[config.mk]
export PLATFORM = asap7
export DESIGN_NAME = rr_arbiter8
export DESIGN_NICKNAME = d
export VERILOG_FILES = /design/src/rtl/rr_arbiter8.sv
export SDC_FILE = /design/constraint.sdc
export NUM_CORES = 1
export LEC_CHECK = 0
export ABC_AREA = 1
export BUFFER_PORTS_ARGS = -buffer_cell BUFx2_ASAP7_75t_R
export CAP_MARGIN = 0
export CORE_MARGIN = 1
export CORE_UTILIZATION = 30
export CORNER = TC
export CTS_BUF_LIST = BUFx16f_ASAP7_75t_R
export DETAILED_ROUTE_END_ITERATION = 7
export HOLD_SLACK_MARGIN = 3.0
export PLACE_DENSITY = 0.53
export SETUP_SLACK_MARGIN = 40.0
export SKIP_CTS_REPAIR_TIMING = 1
export SLEW_MARGIN = 5
export SYNTH_ARGS = -nofsm -noshare
export SYNTH_HDL_FRONTEND = slang
export SYNTH_SLANG_ARGS = --single-unit
[constraint.sdc]
# times in ps, capacitances in fF
create_clock -name clk -period 920 [get_ports clk]
set_input_delay 92 -clock clk [delete_from_list [all_inputs] [get_ports clk]]
set_output_delay 92 -clock clk [all_outputs]
set_load 3 [all_outputs]
[src/rtl/rr_arbiter8.sv]
// Eight-way round-robin arbiter with bounded hold; grant appears 1 cycle after req is sampled.
// No backpressure: owner ends via release_grant or dropping req, else a forced end pulses timeout.
module rr_arbiter8 #(
    parameter int N        = 8,
    parameter int MAX_HOLD = 15
) (
    input  logic         clk,
    input  logic         rst_n,
    input  logic [N-1:0] req,
    input  logic         release_grant,
    output logic [N-1:0] grant,
    output logic         grant_valid,
    output logic         timeout
);

    localparam logic [7:0] MAX_HOLD_C = 8'(MAX_HOLD);

    typedef enum logic {
        IDLE  = 1'b0,
        GRANT = 1'b1
    } state_t;

    state_t       state, state_nxt;
    logic [2:0]   ptr, ptr_nxt;
    logic [2:0]   owner, owner_nxt;
    logic [7:0]   cnt, cnt_nxt;
    logic [N-1:0] grant_nxt;
    logic         timeout_nxt;
    logic         found;
    logic [2:0]   pick;
    logic [2:0]   idx;

    always_ff @(posedge clk) begin
        if (!rst_n) begin
            state       <= IDLE;
            ptr         <= 3'd0;
            owner       <= 3'd0;
            cnt         <= 8'd0;
            grant       <= '0;
            grant_valid <= 1'b0;
            timeout     <= 1'b0;
        end else begin
            state       <= state_nxt;
            ptr         <= ptr_nxt;
            owner       <= owner_nxt;
            cnt         <= cnt_nxt;
            grant       <= grant_nxt;
            grant_valid <= |grant_nxt;
            timeout     <= timeout_nxt;
        end
    end

    always_comb begin
        state_nxt   = state;
        ptr_nxt     = ptr;
        owner_nxt   = owner;
        cnt_nxt     = cnt;
        grant_nxt   = '0;
        timeout_nxt = 1'b0;
        found       = 1'b0;
        pick        = ptr;
        idx         = ptr;

        case (state)
            IDLE: begin
                // Cyclic search starting at ptr; the 3-bit add wraps 7->0 naturally.
                for (int k = 0; k < 8; k++) begin
                    idx = ptr + 3'(k);
                    if (!found && req[idx]) begin
                        found = 1'b1;
                        pick  = idx;
                    end
                end
                if (found) begin
                    state_nxt = GRANT;
                    owner_nxt = pick;
                    cnt_nxt   = 8'd1;
                    grant_nxt = N'(1) << pick;
                end
            end
            GRANT: begin
                if (release_grant || !req[owner] || cnt == MAX_HOLD_C) begin
                    state_nxt   = IDLE;
                    ptr_nxt     = owner + 3'd1;
                    cnt_nxt     = 8'd0;
                    // Voluntary ends take priority, so a forced end only flags when nothing else ended it.
                    timeout_nxt = !release_grant && req[owner];
                end else begin
                    cnt_nxt   = cnt + 8'd1;
                    grant_nxt = grant;
                end
            end
            default: begin
                state_nxt = IDLE;
            end
        endcase
    end

endmodule

**Word-level counts from Yosys, hierarchy flattened**

Cells that the tools add are included.

- Word-level logic and storage cells: 103
- Register bits: 25
- Bits of input ports: 11

- Add/subtract/negate cells: 9
- Reductions and logical operators: 23
- Mux-type cells: 51
- Magnitude comparators: 9
- Shift operators: 1
- Bitwise gates (word level): 1
- Eq/ne operators: 2

Operators with widths:

| kind | number |
|---|---|
| $lt A3 B4 Y1 const B | 9 |
| $mux W8 | 4 |
| $pmux W8 S2 | 2 |
| $bmux W1 S3 | 9 |
| $mux W1 | 27 |
| $mux W3 | 8 |
| $add A3 B3 Y3 const B | 4 |
| $logic_not A1 Y1 | 9 |
| $add A8 B1 Y8 const B | 1 |
| $eq A8 B4 Y1 const B | 1 |
| $logic_and A1 B1 Y1 | 8 |
| $reduce_or A8 Y1 | 1 |
| $shl A1 B3 Y8 const A | 1 |
| $add A3 B1 Y3 const B | 2 |
| $add A3 B2 Y3 const B | 2 |
| $reduce_and A2 Y1 | 2 |
| $reduce_and A3 Y1 | 1 |
| $logic_or A1 B1 Y1 | 2 |
| $ne A2 B2 Y1 const B | 1 |
| $pmux W1 S2 | 1 |
| $not A1 Y1 | 1 |

**Longest topological paths before layout**

Gate-level depths: netlist (run 1).

- Word-level depth: 36
- Depth in mapped cells: 20
- Depth with buffers taken out: 19

**Worst setup path before layout (run 1)**

Ideal clock, no wire load.

- Kind: flip-flop to flip-flop
- From: reg ptr[1]
- To: reg grant_valid
- Cell stages (with the launch flop): 19
- Data required time: 898.9 ps
- Period minus slack after synthesis: 462.6 ps
- Data arrival time: 441.5 ps
- Path slack: 457.4 ps
- Path through: DFFHQNx1 BUFx12f XOR2x2 OAI21x1 AOI21x1 NOR2x2 NAND3x2 NOR2x2 NAND2x2 NOR2x2 NAND3x2 NAND2x1 AOI21x1 INVx2 AOI21x1 AOI21x1 NAND2x1 NOR2x1 AOI21x1

- Word-level cells in the longest chain between the ends: 36
- Elaborated cells on any way between the ends: 65
- Those cells by class: 7 x add/sub; 1 x shift; 42 x mux; 15 x reduce/logical

Ends and longest elaborated chain:

| what | RTL line | RTL |
|---|---|---|
| start: declaration | 24 | `logic [2:0] ptr, ptr_nxt;` |
| start signal: assignment | 44 | `ptr <= ptr_nxt;` |
| branches (longest 33 deep; another with $add A3 B1 Y3) | n/a |  |
| $mux W8 * | 74 | `if (found) begin` |
| $pmux W8 S2 * | 64 | `case (state)` |
| $reduce_or A8 Y1 * | 48 | `grant_valid <= \|grant_nxt;` |
| end signal: assignment | 48 |  |
| end: declaration | 12 | `output logic grant_valid,` |

Mark *: on every way between the ends. The select of a mux whose other input is x is not followed.
A chain may end at the register's enable or synchronous reset.

**Worst setup path in the final report (run 1)**

- From: reg ptr[0]
- To: reg grant_valid

The elaborated chain is that of the path after synthesis.

==> results of run 1 <==
report_power, final:
part | total (mW) | switching [mW] | internal [mW]
Sequential | 0.0579 | 0.0111 | 0.0468
Clock | 0.0366 | 0.0131 | 0.0235
Combinational | 0.219 | 0.140 | 0.0784
cells by family (layout without fill, tap and decap cells):
logic type | after synthesis | count (layout) | synth area share
DFF | 25 | 25 | 0.2037
and+or+nand+nor | 134 | 134 | 0.3761
AOI/OAI and AO/OA | 94 | 94 | 0.2954
buffers and inverters | 61 | 78 | 0.09332
xor gates and xnor gates | 7 | 7 | 0.03138
final timing paths:
check,start,to,slack (ps),depth (start not counted)
worst max-delay path,ptr[0]$_SDFFE_PN0P_,grant_valid$_SDFF_PN0_,298,18
worst min-delay path,cnt[7]$_SDFFE_PN0P_,cnt[7]$_SDFFE_PN0P_,68,1
worst max register to register,ptr[0]$_SDFFE_PN0P_,grant_valid$_SDFF_PN0_,298,18
worst min register to register,cnt[7]$_SDFFE_PN0P_,cnt[7]$_SDFFE_PN0P_,68,1
synthesized netlist by cell type, drive strengths merged (3+ instances only):
cell type and n:
AO21 13, NAND2 36, AND3 14, NAND3 6, NOR2 46, OA21 11, INV 54, DFFHQN 25
OA211 4, AOI21 35, OR3 7, XOR2 5, OAI21 27, NOR3 3, BUF 7, AND2 20
state kept, by name (all words and copies together) (netlist names):
signal / count
cnt: 8
grant: 8
grant_valid: 1
owner: 3
ptr: 3
state: 1
timeout: 1
area by class of cell:
type                    instances  area share
flip-flops and latches         25      0.1834
multi-input cells             235      0.6326
clock inverters                 1    0.002934
repair buffers                 20     0.03667
clock buffers                   3     0.02420
inverters                      54     0.06161
well taps                      80     0.05867
routing by layer:
metal | vias up | share of wire
M5 | 0 | 0.015
M6 | 0 | 0
M3 | 74 | 0.48
M2 | 1359 | 0.46
M4 | 12 | 0.043
M1 | 1066 | -
M7 | - | 0
through the flow:
stage / total power [mW] / util / cells / setup slack (ps) / instance area [um2]
final: 0.3134 / 0.3392 / 418 / 298.5 / 39.76
after global routing: 0.3287 / 0.3392 / 418 / 266.0 / 39.76
after CTS: 0.3160 / 0.3392 / 418 / 298.2 / 39.76
after detailed placement: 0.2790 / 0.3300 / 414 / 299.7 / 38.68
after global placement: 0.2790 / 0.3300 / 414 / 305.0 / 38.68
after floorplan: 0.2576 / - / 321 / 457.4 / 35.78
worst max-delay path, stage by stage (launching register included):
cell and delay (ps):
DFFHQNx1 152, INVx2 71, NAND2x1 46, AOI21x1 17
OAI21x1 24, NAND2x2 23, NAND3x2 30, NOR2x2 17
NAND2x2 23, NOR2x2 18, NAND3x2 23, NOR2x1 18
AOI21x1 38, INVx2 17, NOR2x1 20, AOI21x1 17
NAND2x1 20, NOR2x1 14, AOI21x1 13
==> metrics.md, run 1 <==
| Metric | Value |
|---|---|
| Outcome | `finished, final reports clean` |
| Fillers | `597` |
| Period utilization | `0.6756` |
| WS Path Type | `reg -> reg` |
| Multi-input gate area | `25.15 um2` |
| Data required, critical path | `941 ps` |
| GPL Wtd Cong | `0.5454` |
| Clock transition at path regs | `15 ps` |
| Antenna viol nets, final | `0` |
| Worst clock skew | `3.156 ps` |
| M4 usage | `0.01034` |
| Post-synthesis sequential area ratio | `0.2037` |
| Die Y | `12.92 um` |
| Antenna fix cells | `0` |
| Syn Inst Count | `321` |
| Yosys top cell area share | `0.2037` |
| Sequential cell area | `7.290 um2` |
| WL final | `681 um` |
| Yosys warnings | `1` |
| Drt pass-1 iters | `3` |
| Post-route DRC | `0` |
| Cell Area, Synth | `35.78 um2` |
| Clock sink count | `25` |
| First-pass GRT wire length | `1120 um` |
| P_leak | `32.40 nW` |
| WL M4 | `29 um` |
| Number of buffers created by CTS | `3` |
| Initial drt markers | `64` |
| Syn_nets | `332` |
| RSZ-0062 raised after global routing | `false` |
| CP max FO | `26` |
| CTS tree | `built` |
| Via count | `2511` |
| Dominant cell type by area after synthesis | `DFFHQNx1` |
| Netlist cell types | `33` |
| Root Driver | `BUFx16f` |
| Slew @ Worst Pin | `241.1 ps` |
| GRT Total Usage | `0.05111` |
| Setup TNS | `0 ps` |
| Worst hold path type | `reg -> reg` |
| Die area | `166.9 um2` |
| Fmax | `1609 MHz` |
| Synth area leaders | `DFFHQNx1 20%, AOI21x1 11%, NOR2x1 10%` |
| PD cells | `7882 nW/um2` |
| Vias/cell | `6.007` |
| Most frequent cells in the layout | `48 x INVx1, 42 x NOR2x1, 35 x AOI21x1, 33 x NAND2x1, 27 x OAI21x1` |
| Synthesis-to-layout area growth | `11.13%` |
| CTS max path bufs | `2` |
| Row cnt | `40` |
| Slew Limit Fails | `0` |
| FF+latch count, synth | `25` |
| Clock Latency Late Sink | `39 ps` |
| Port buffer count | `20` |
| Worst vdd ir | `2955 uV` |
| Primary FF master, synth | `DFFHQNx1` |
| Vias in the first global route | `2389` |
| Startpoint Class | `register` |
| Fin crit period | `621.5 ps` |
| Global route overflow | `0` |
| Die width | `12.92 um` |
| Hold Slack | `68.24 ps` |
| Slew HR | `0.2466` |
| Arrival time worst endpoint | `643 ps` |
| Share of cells above drive strength 1 | `0.2574` |
| Max cap viols | `0` |
| Routed WL per cell | `1.629 um` |
| GR Util M3 | `0.09923` |
| M3 wire len | `324 um` |
| Critical Path Sink Type | `register` |
| Initial Util | `0.3052` |
| I/O Pins | `21` |
| Busiest grt layer | `M2` |
| Grt M2 use | `0.1291` |
| Syn avg cell area | `0.1115 um2` |
| Largest net degree at the start of global routing | `27` |
| Final hold violation count | `0` |
| Post-DP HPWL | `567.7 um` |
| Core area | `117.2 um2` |
| H-tree depth | `1` |
| Layout Nets | `350` |
| Post-synth ARST share | `0` |
| Most common cell after layout, fill and taps aside | `INVx1` |
| Routed M2 length | `316 um` |
| Final setup fails | `0` |
Note: power is estimated with default switching activity, not from simulation.
==> run 2: changes to the inputs <==
- clock period: 920 -> 650 ps (I/O delays scaled with it)
==> run 2 against run 1 <==
Routed wire length decreased by 1.0%. Clock skew decreased by 0.78 ps. Core utilization increased by 0.30 points. Non-clock buffer count increased by 1. Count of clock-buffer cells in the layout increased by 1. Die area unchanged. Cell count increased by 0.24%. Sequential share of layout area decreased by 0.16 points. Design area increased by 0.88%. First-iteration DRC count decreased by 27%. Sequential power increased by 36%.
==> metrics.md, run 2 (synthesis gave the netlist of run 1 again) <==
| Metric | Value |
|---|---|
| Outcome | `finished, final reports clean` |
| Arrival time worst endpoint | `557 ps` |
| Layout Nets | `351` |
| CTS max path bufs | `2` |
| PD cells | `11280 nW/um2` |
| Vias in the first global route | `2435` |
| Critical Path Sink Type | `register` |
| Most frequent cells in the layout | `48 x INVx1, 42 x NOR2x1, 35 x AOI21x1, 33 x NAND2x1, 27 x OAI21x1` |
| CP max FO | `17` |
| Slew @ Worst Pin | `137.4 ps` |
| P_leak | `33.06 nW` |
| Worst clock skew | `2.373 ps` |
| Root Driver | `BUFx16f` |
| Global route overflow | `0` |
| Biggest regs | `cnt (8), grant (8)` |
| Final WS setup | `113.8 ps` |
| Clock transition at path regs | `13 ps` |
| CP peak stage delay | `91 ps` |
| I/O Pins | `21` |
| Die area | `166.9 um2` |
| CP max-delay cell | `DFFHQNx1` |
| WS Path Type | `reg -> reg` |
| Setup TNS | `0 ps` |
| Initial drt markers | `47` |
| Period utilization | `0.8249` |
| Fillers | `585` |
| Vias/cell | `5.905` |
| Sequential cell area | `7.290 um2` |
| Overall Power | `452.3 uW` |
| Largest net degree at the start of global routing | `18` |
| Worst path cell trace | `BUFx6f, XOR2x2, OAI21x1, AOI21x1, NOR2x2, NAND3x2, NOR2x2, NAND2x2, NOR2x2, NAND3x2, NOR2x1, AOI21x1, INVx2, AOI21x1, AOI21x1, NAND2x1, NOR2x1, AOI21x1` |
| Share of cells above drive strength 1 | `0.2596` |
| GPL Wtd Cong | `0.5305` |
| Slew HR | `0.5706` |
| WL final | `674 um` |
| Multi-input gate area | `25.15 um2` |
| Most Frequent Cell on Critical Path | `AOI21x1` |
| Row cnt | `40` |
| Core area | `117.2 um2` |
| Post-route DRC | `0` |
| Port buffer count | `20` |
| Via count | `2474` |
| Pre-CTS WS | `117.9 ps` |
| First-pass GRT wire length | `1130 um` |
| Synthesis-to-layout area growth | `12.10%` |
| Die width | `12.92 um` |
| Antenna viol nets, final | `0` |
| Number of buffers created by CTS | `3` |
| Post-DP HPWL | `569.8 um` |
| Data required, critical path | `671 ps` |
| Antenna fix cells | `0` |
| Final setup fails | `0` |
| Worst hold path type | `in -> reg` |
| Die Y | `12.92 um` |
| Worst vdd ir | `2752 uV` |
| Max cap viols | `0` |
| CTS tree | `built` |
| H-tree depth | `1` |
| GRT Total Usage | `0.05166` |
| Slew Limit Fails | `0` |
| Most common cell after layout, fill and taps aside | `INVx1` |
| Routed WL per cell | `1.609 um` |
| RSZ-0062 raised after global routing | `false` |
| Fin crit period | `536.2 ps` |
| Fmax | `1865 MHz` |
| Startpoint Class | `register` |
| Hold Slack | `54.70 ps` |
| Initial Util | `0.3052` |
| Clock sink count | `25` |
| Final hold violation count | `0` |
| Clock Latency Late Sink | `38 ps` |
| Drt pass-1 iters | `3` |
-- run 2: cell count changes in the layout (fill, tap and decap cells not counted) --
cell     previous run  this run
BUFx16f             3         4
INVx6               1         0
BUFx6f              0         1
-- run 2: where the power goes --
part | switching (mW) | internal (mW)
logic | 0.202 | 0.112
registers | 0.0123 | 0.0662
clock network | 0.0179 | 0.0425
-- run 2: path summary, 6_finish.rpt --
kind / startpoint / endpoint / slack, ps / cells past startpoint
setup / recovery: ptr[0]$_SDFFE_PN0P_ / grant_valid$_SDFF_PN0_ / 114 / 18
hold / removal: rst_n / cnt[1]$_SDFFE_PN0P_ / 55 / 2
setup reg to reg: ptr[0]$_SDFFE_PN0P_ / grant_valid$_SDFF_PN0_ / 114 / 18
hold reg to reg: cnt[7]$_SDFFE_PN0P_ / cnt[7]$_SDFFE_PN0P_ / 67 / 1
-- run 2: layout make-up --
type,instances,share of cell area
multi-input combinational,235,0.6270
sequential,25,0.1818
inverter,54,0.06107
tap,80,0.05816
timing repair buffer,21,0.03999
clock buffer,4,0.03199
-- run 2: critical path, delay by kind of cell (launching register included) --
kind / cells / cell delay, ps
xor gates and xnor gates: 1 / 57
AOI/OAI and AO/OA: 6 / 122
DFF: 1 / 91
and+or+nand+nor: 9 / 180
buffers and inverters: 2 / 61
-- run 2: through the flow --
stage / utilization / cell area (um2) / instances
floorplan: - / 35.78 / 321
global placement: 0.3312 / 38.83 / 415
detailed placement: 0.3312 / 38.83 / 415
CTS: 0.3422 / 40.11 / 419
global route: 0.3422 / 40.11 / 419
finish: 0.3422 / 40.11 / 419
-- run 2: routing by layer --
layer  track usage  routed length [um]  vias up
M1               -                   -     1068
M2          0.1277                 303     1324
M3          0.1027                 320       70
M4        0.008418                  37       12
M5         0.01168                  13        0
M6               0                   0        0
M7               0                   0        -
==> run 3: changes to the inputs <==
- PLACE_DENSITY: 0.53 -> 0.54
- clock period: 650 -> 440 ps (I/O delays scaled with it)
==> run 3 against run 2 <==
The run now ends with negative setup slack unresolved. Hold slack got worse by 20 ps. Setup slack got worse by 130 ps. Total power rose by 88%. Critical path depth did not move. Largest power group unchanged. Flip-flop and latch count did not move. Maximum frequency rose by 17%.
==> metrics.md, run 3 (synthesis gave the netlist of run 1 again) <==
| Metric | Value |
|---|---|
| Worst hold path type | `in -> reg` |
| Final setup fails | `11` |
| CP max FO | `7` |
| Data required, critical path | `461 ps` |
| WL final | `708 um` |
| Critical Path Sink Type | `register` |
| Routed WL per cell | `1.454 um` |
| P_leak | `44.33 nW` |
| Via count | `2779` |
| Global route overflow | `0` |
| PD cells | `18110 nW/um2` |
| Die width | `12.92 um` |
| Initial Util | `0.3052` |
| Multi-input gate area | `25.57 um2` |
| Post-DP Area | `44.31 um2` |
| Final WS setup | `-20.15 ps` |
| GPL Wtd Cong | `0.5287` |
| M3 wire len | `377 um` |
| Period utilization | `1.046` |
| Clock sink count | `25` |
| Worst vdd ir | `7688 uV` |
| Slew HR | `0.6299` |
| Max cap viols | `0` |
| WS Path Type | `reg -> reg` |
| Pre-CTS WS | `-20.69 ps` |
| Synthesis-to-layout area growth | `31.42%` |
| Biggest regs | `cnt (8), grant (8)` |
| Startpoint Class | `register` |
| Slew @ Worst Pin | `118.4 ps` |
| Share of cells above drive strength 1 | `0.3980` |
| Fin area | `47.02 um2` |
| CTS max path bufs | `2` |
| Overall Power | `851.7 uW` |
| Most common cell after layout, fill and taps aside | `BUFx3` |
| I/O Pins | `21` |
| First-pass GRT wire length | `1179 um` |
| Fillers | `620` |
| Post-DP HPWL | `606.2 um` |
| Most frequent cells in the layout | `59 x BUFx3, 47 x INVx1, 41 x NOR2x1, 35 x AOI21x1, 30 x NAND2x1` |
| Fmax | `2173 MHz` |
| CTS tree | `built` |
| Antenna viol nets, final | `0` |
| WL M4 | `24 um` |
| Core area | `117.2 um2` |
| RSZ-0062 raised after global routing | `true` |
| Port buffer count | `20` |
| Clock Latency Late Sink | `38 ps` |
| Sequential cell area | `7.290 um2` |
| Layout Nets | `419` |
| Largest net degree at the start of global routing | `16` |
| Fin crit period | `460.1 ps` |
| Root Driver | `BUFx16f` |
| Arrival time worst endpoint | `481 ps` |
| Row cnt | `40` |
| Vias/cell | `5.706` |
| Antenna fix cells | `0` |
| Outcome | `finished with violations` |
| Drt pass-1 iters | `2` |
| Die area | `166.9 um2` |
| Number of buffers created by CTS | `3` |
| Failing checks | `negative setup slack` |
| Initial drt markers | `26` |
| H-tree depth | `1` |
| Routed M2 length | `292 um` |
| Vias in the first global route | `2720` |
| Clock transition at path regs | `13 ps` |
| Slew Limit Fails | `0` |
| Final hold violation count | `0` |
| Die Y | `12.92 um` |
| Post-route DRC | `0` |
| GRT Total Usage | `0.05339` |
| Worst clock skew | `2.645 ps` |
run 3: cell type report:
| cell class | instances | area share |
|---|---|---|
| clock buffer | 4 | 0.02729 |
| inverter | 54 | 0.05240 |
| multi-input combinational | 235 | 0.5439 |
| sequential | 25 | 0.1550 |
| tap | 80 | 0.04961 |
| timing repair buffer | 89 | 0.1718 |
run 3: final timing paths:
check	start	end	slack (ps)	cells after the start
worst max-delay path	ptr[0]$_SDFFE_PN0P_	grant_valid$_SDFF_PN0_	-20	18
worst min-delay path	rst_n	cnt[1]$_SDFFE_PN0P_	34	2
worst max register to register	ptr[0]$_SDFFE_PN0P_	grant_valid$_SDFF_PN0_	-20	18
worst min register to register	cnt[7]$_SDFFE_PN0P_	cnt[7]$_SDFFE_PN0P_	67	1
run 3: power by group:
group / switching, mW / internal (mW) / leakage (nW)
registers: 0.0106 / 0.0978 / 5.55
logic: 0.346 / 0.308 / 36.7
clock network: 0.0270 / 0.0628 / 2.05
run 3: stage by stage:
step / hold slack, ps / util / setup TNS (ps) / std cells
after floorplan: 46.57 / - / -38.92 / 321
after global placement: 66.96 / 0.3780 / -67.69 / 473
after detailed placement: 67.43 / 0.3780 / -104.4 / 473
after CTS: 34.76 / 0.3889 / -86.54 / 477
after global routing: 35.41 / 0.4011 / -360.5 / 487
final: 34.49 / 0.4011 / -87.43 / 487
run 3: worst max-delay path, stage by stage, from the launching register on:
cell,delay (ps)
DFFHQNx1,59
BUFx6f,28
XOR2x2,48
OAI21x1,19
AOI21x1,22
NOR2x2,18
NAND3x2,28
NOR2x2,16
NAND2x2,23
NOR2x2,18
NAND3x2,26
NAND2x1,15
AOI21x1,21
INVx2,10
AOI21x1,25
AOI21x1,18
NAND2x1,18
NOR2x1,14
AOI21x1,12
run 3: layer usage:
layer,share of wire,GRT usage
M4,0.034,0.009620
M2,0.41,0.1133
M6,0,0
M7,0,0
M3,0.53,0.1224
M5,0.020,0.01043
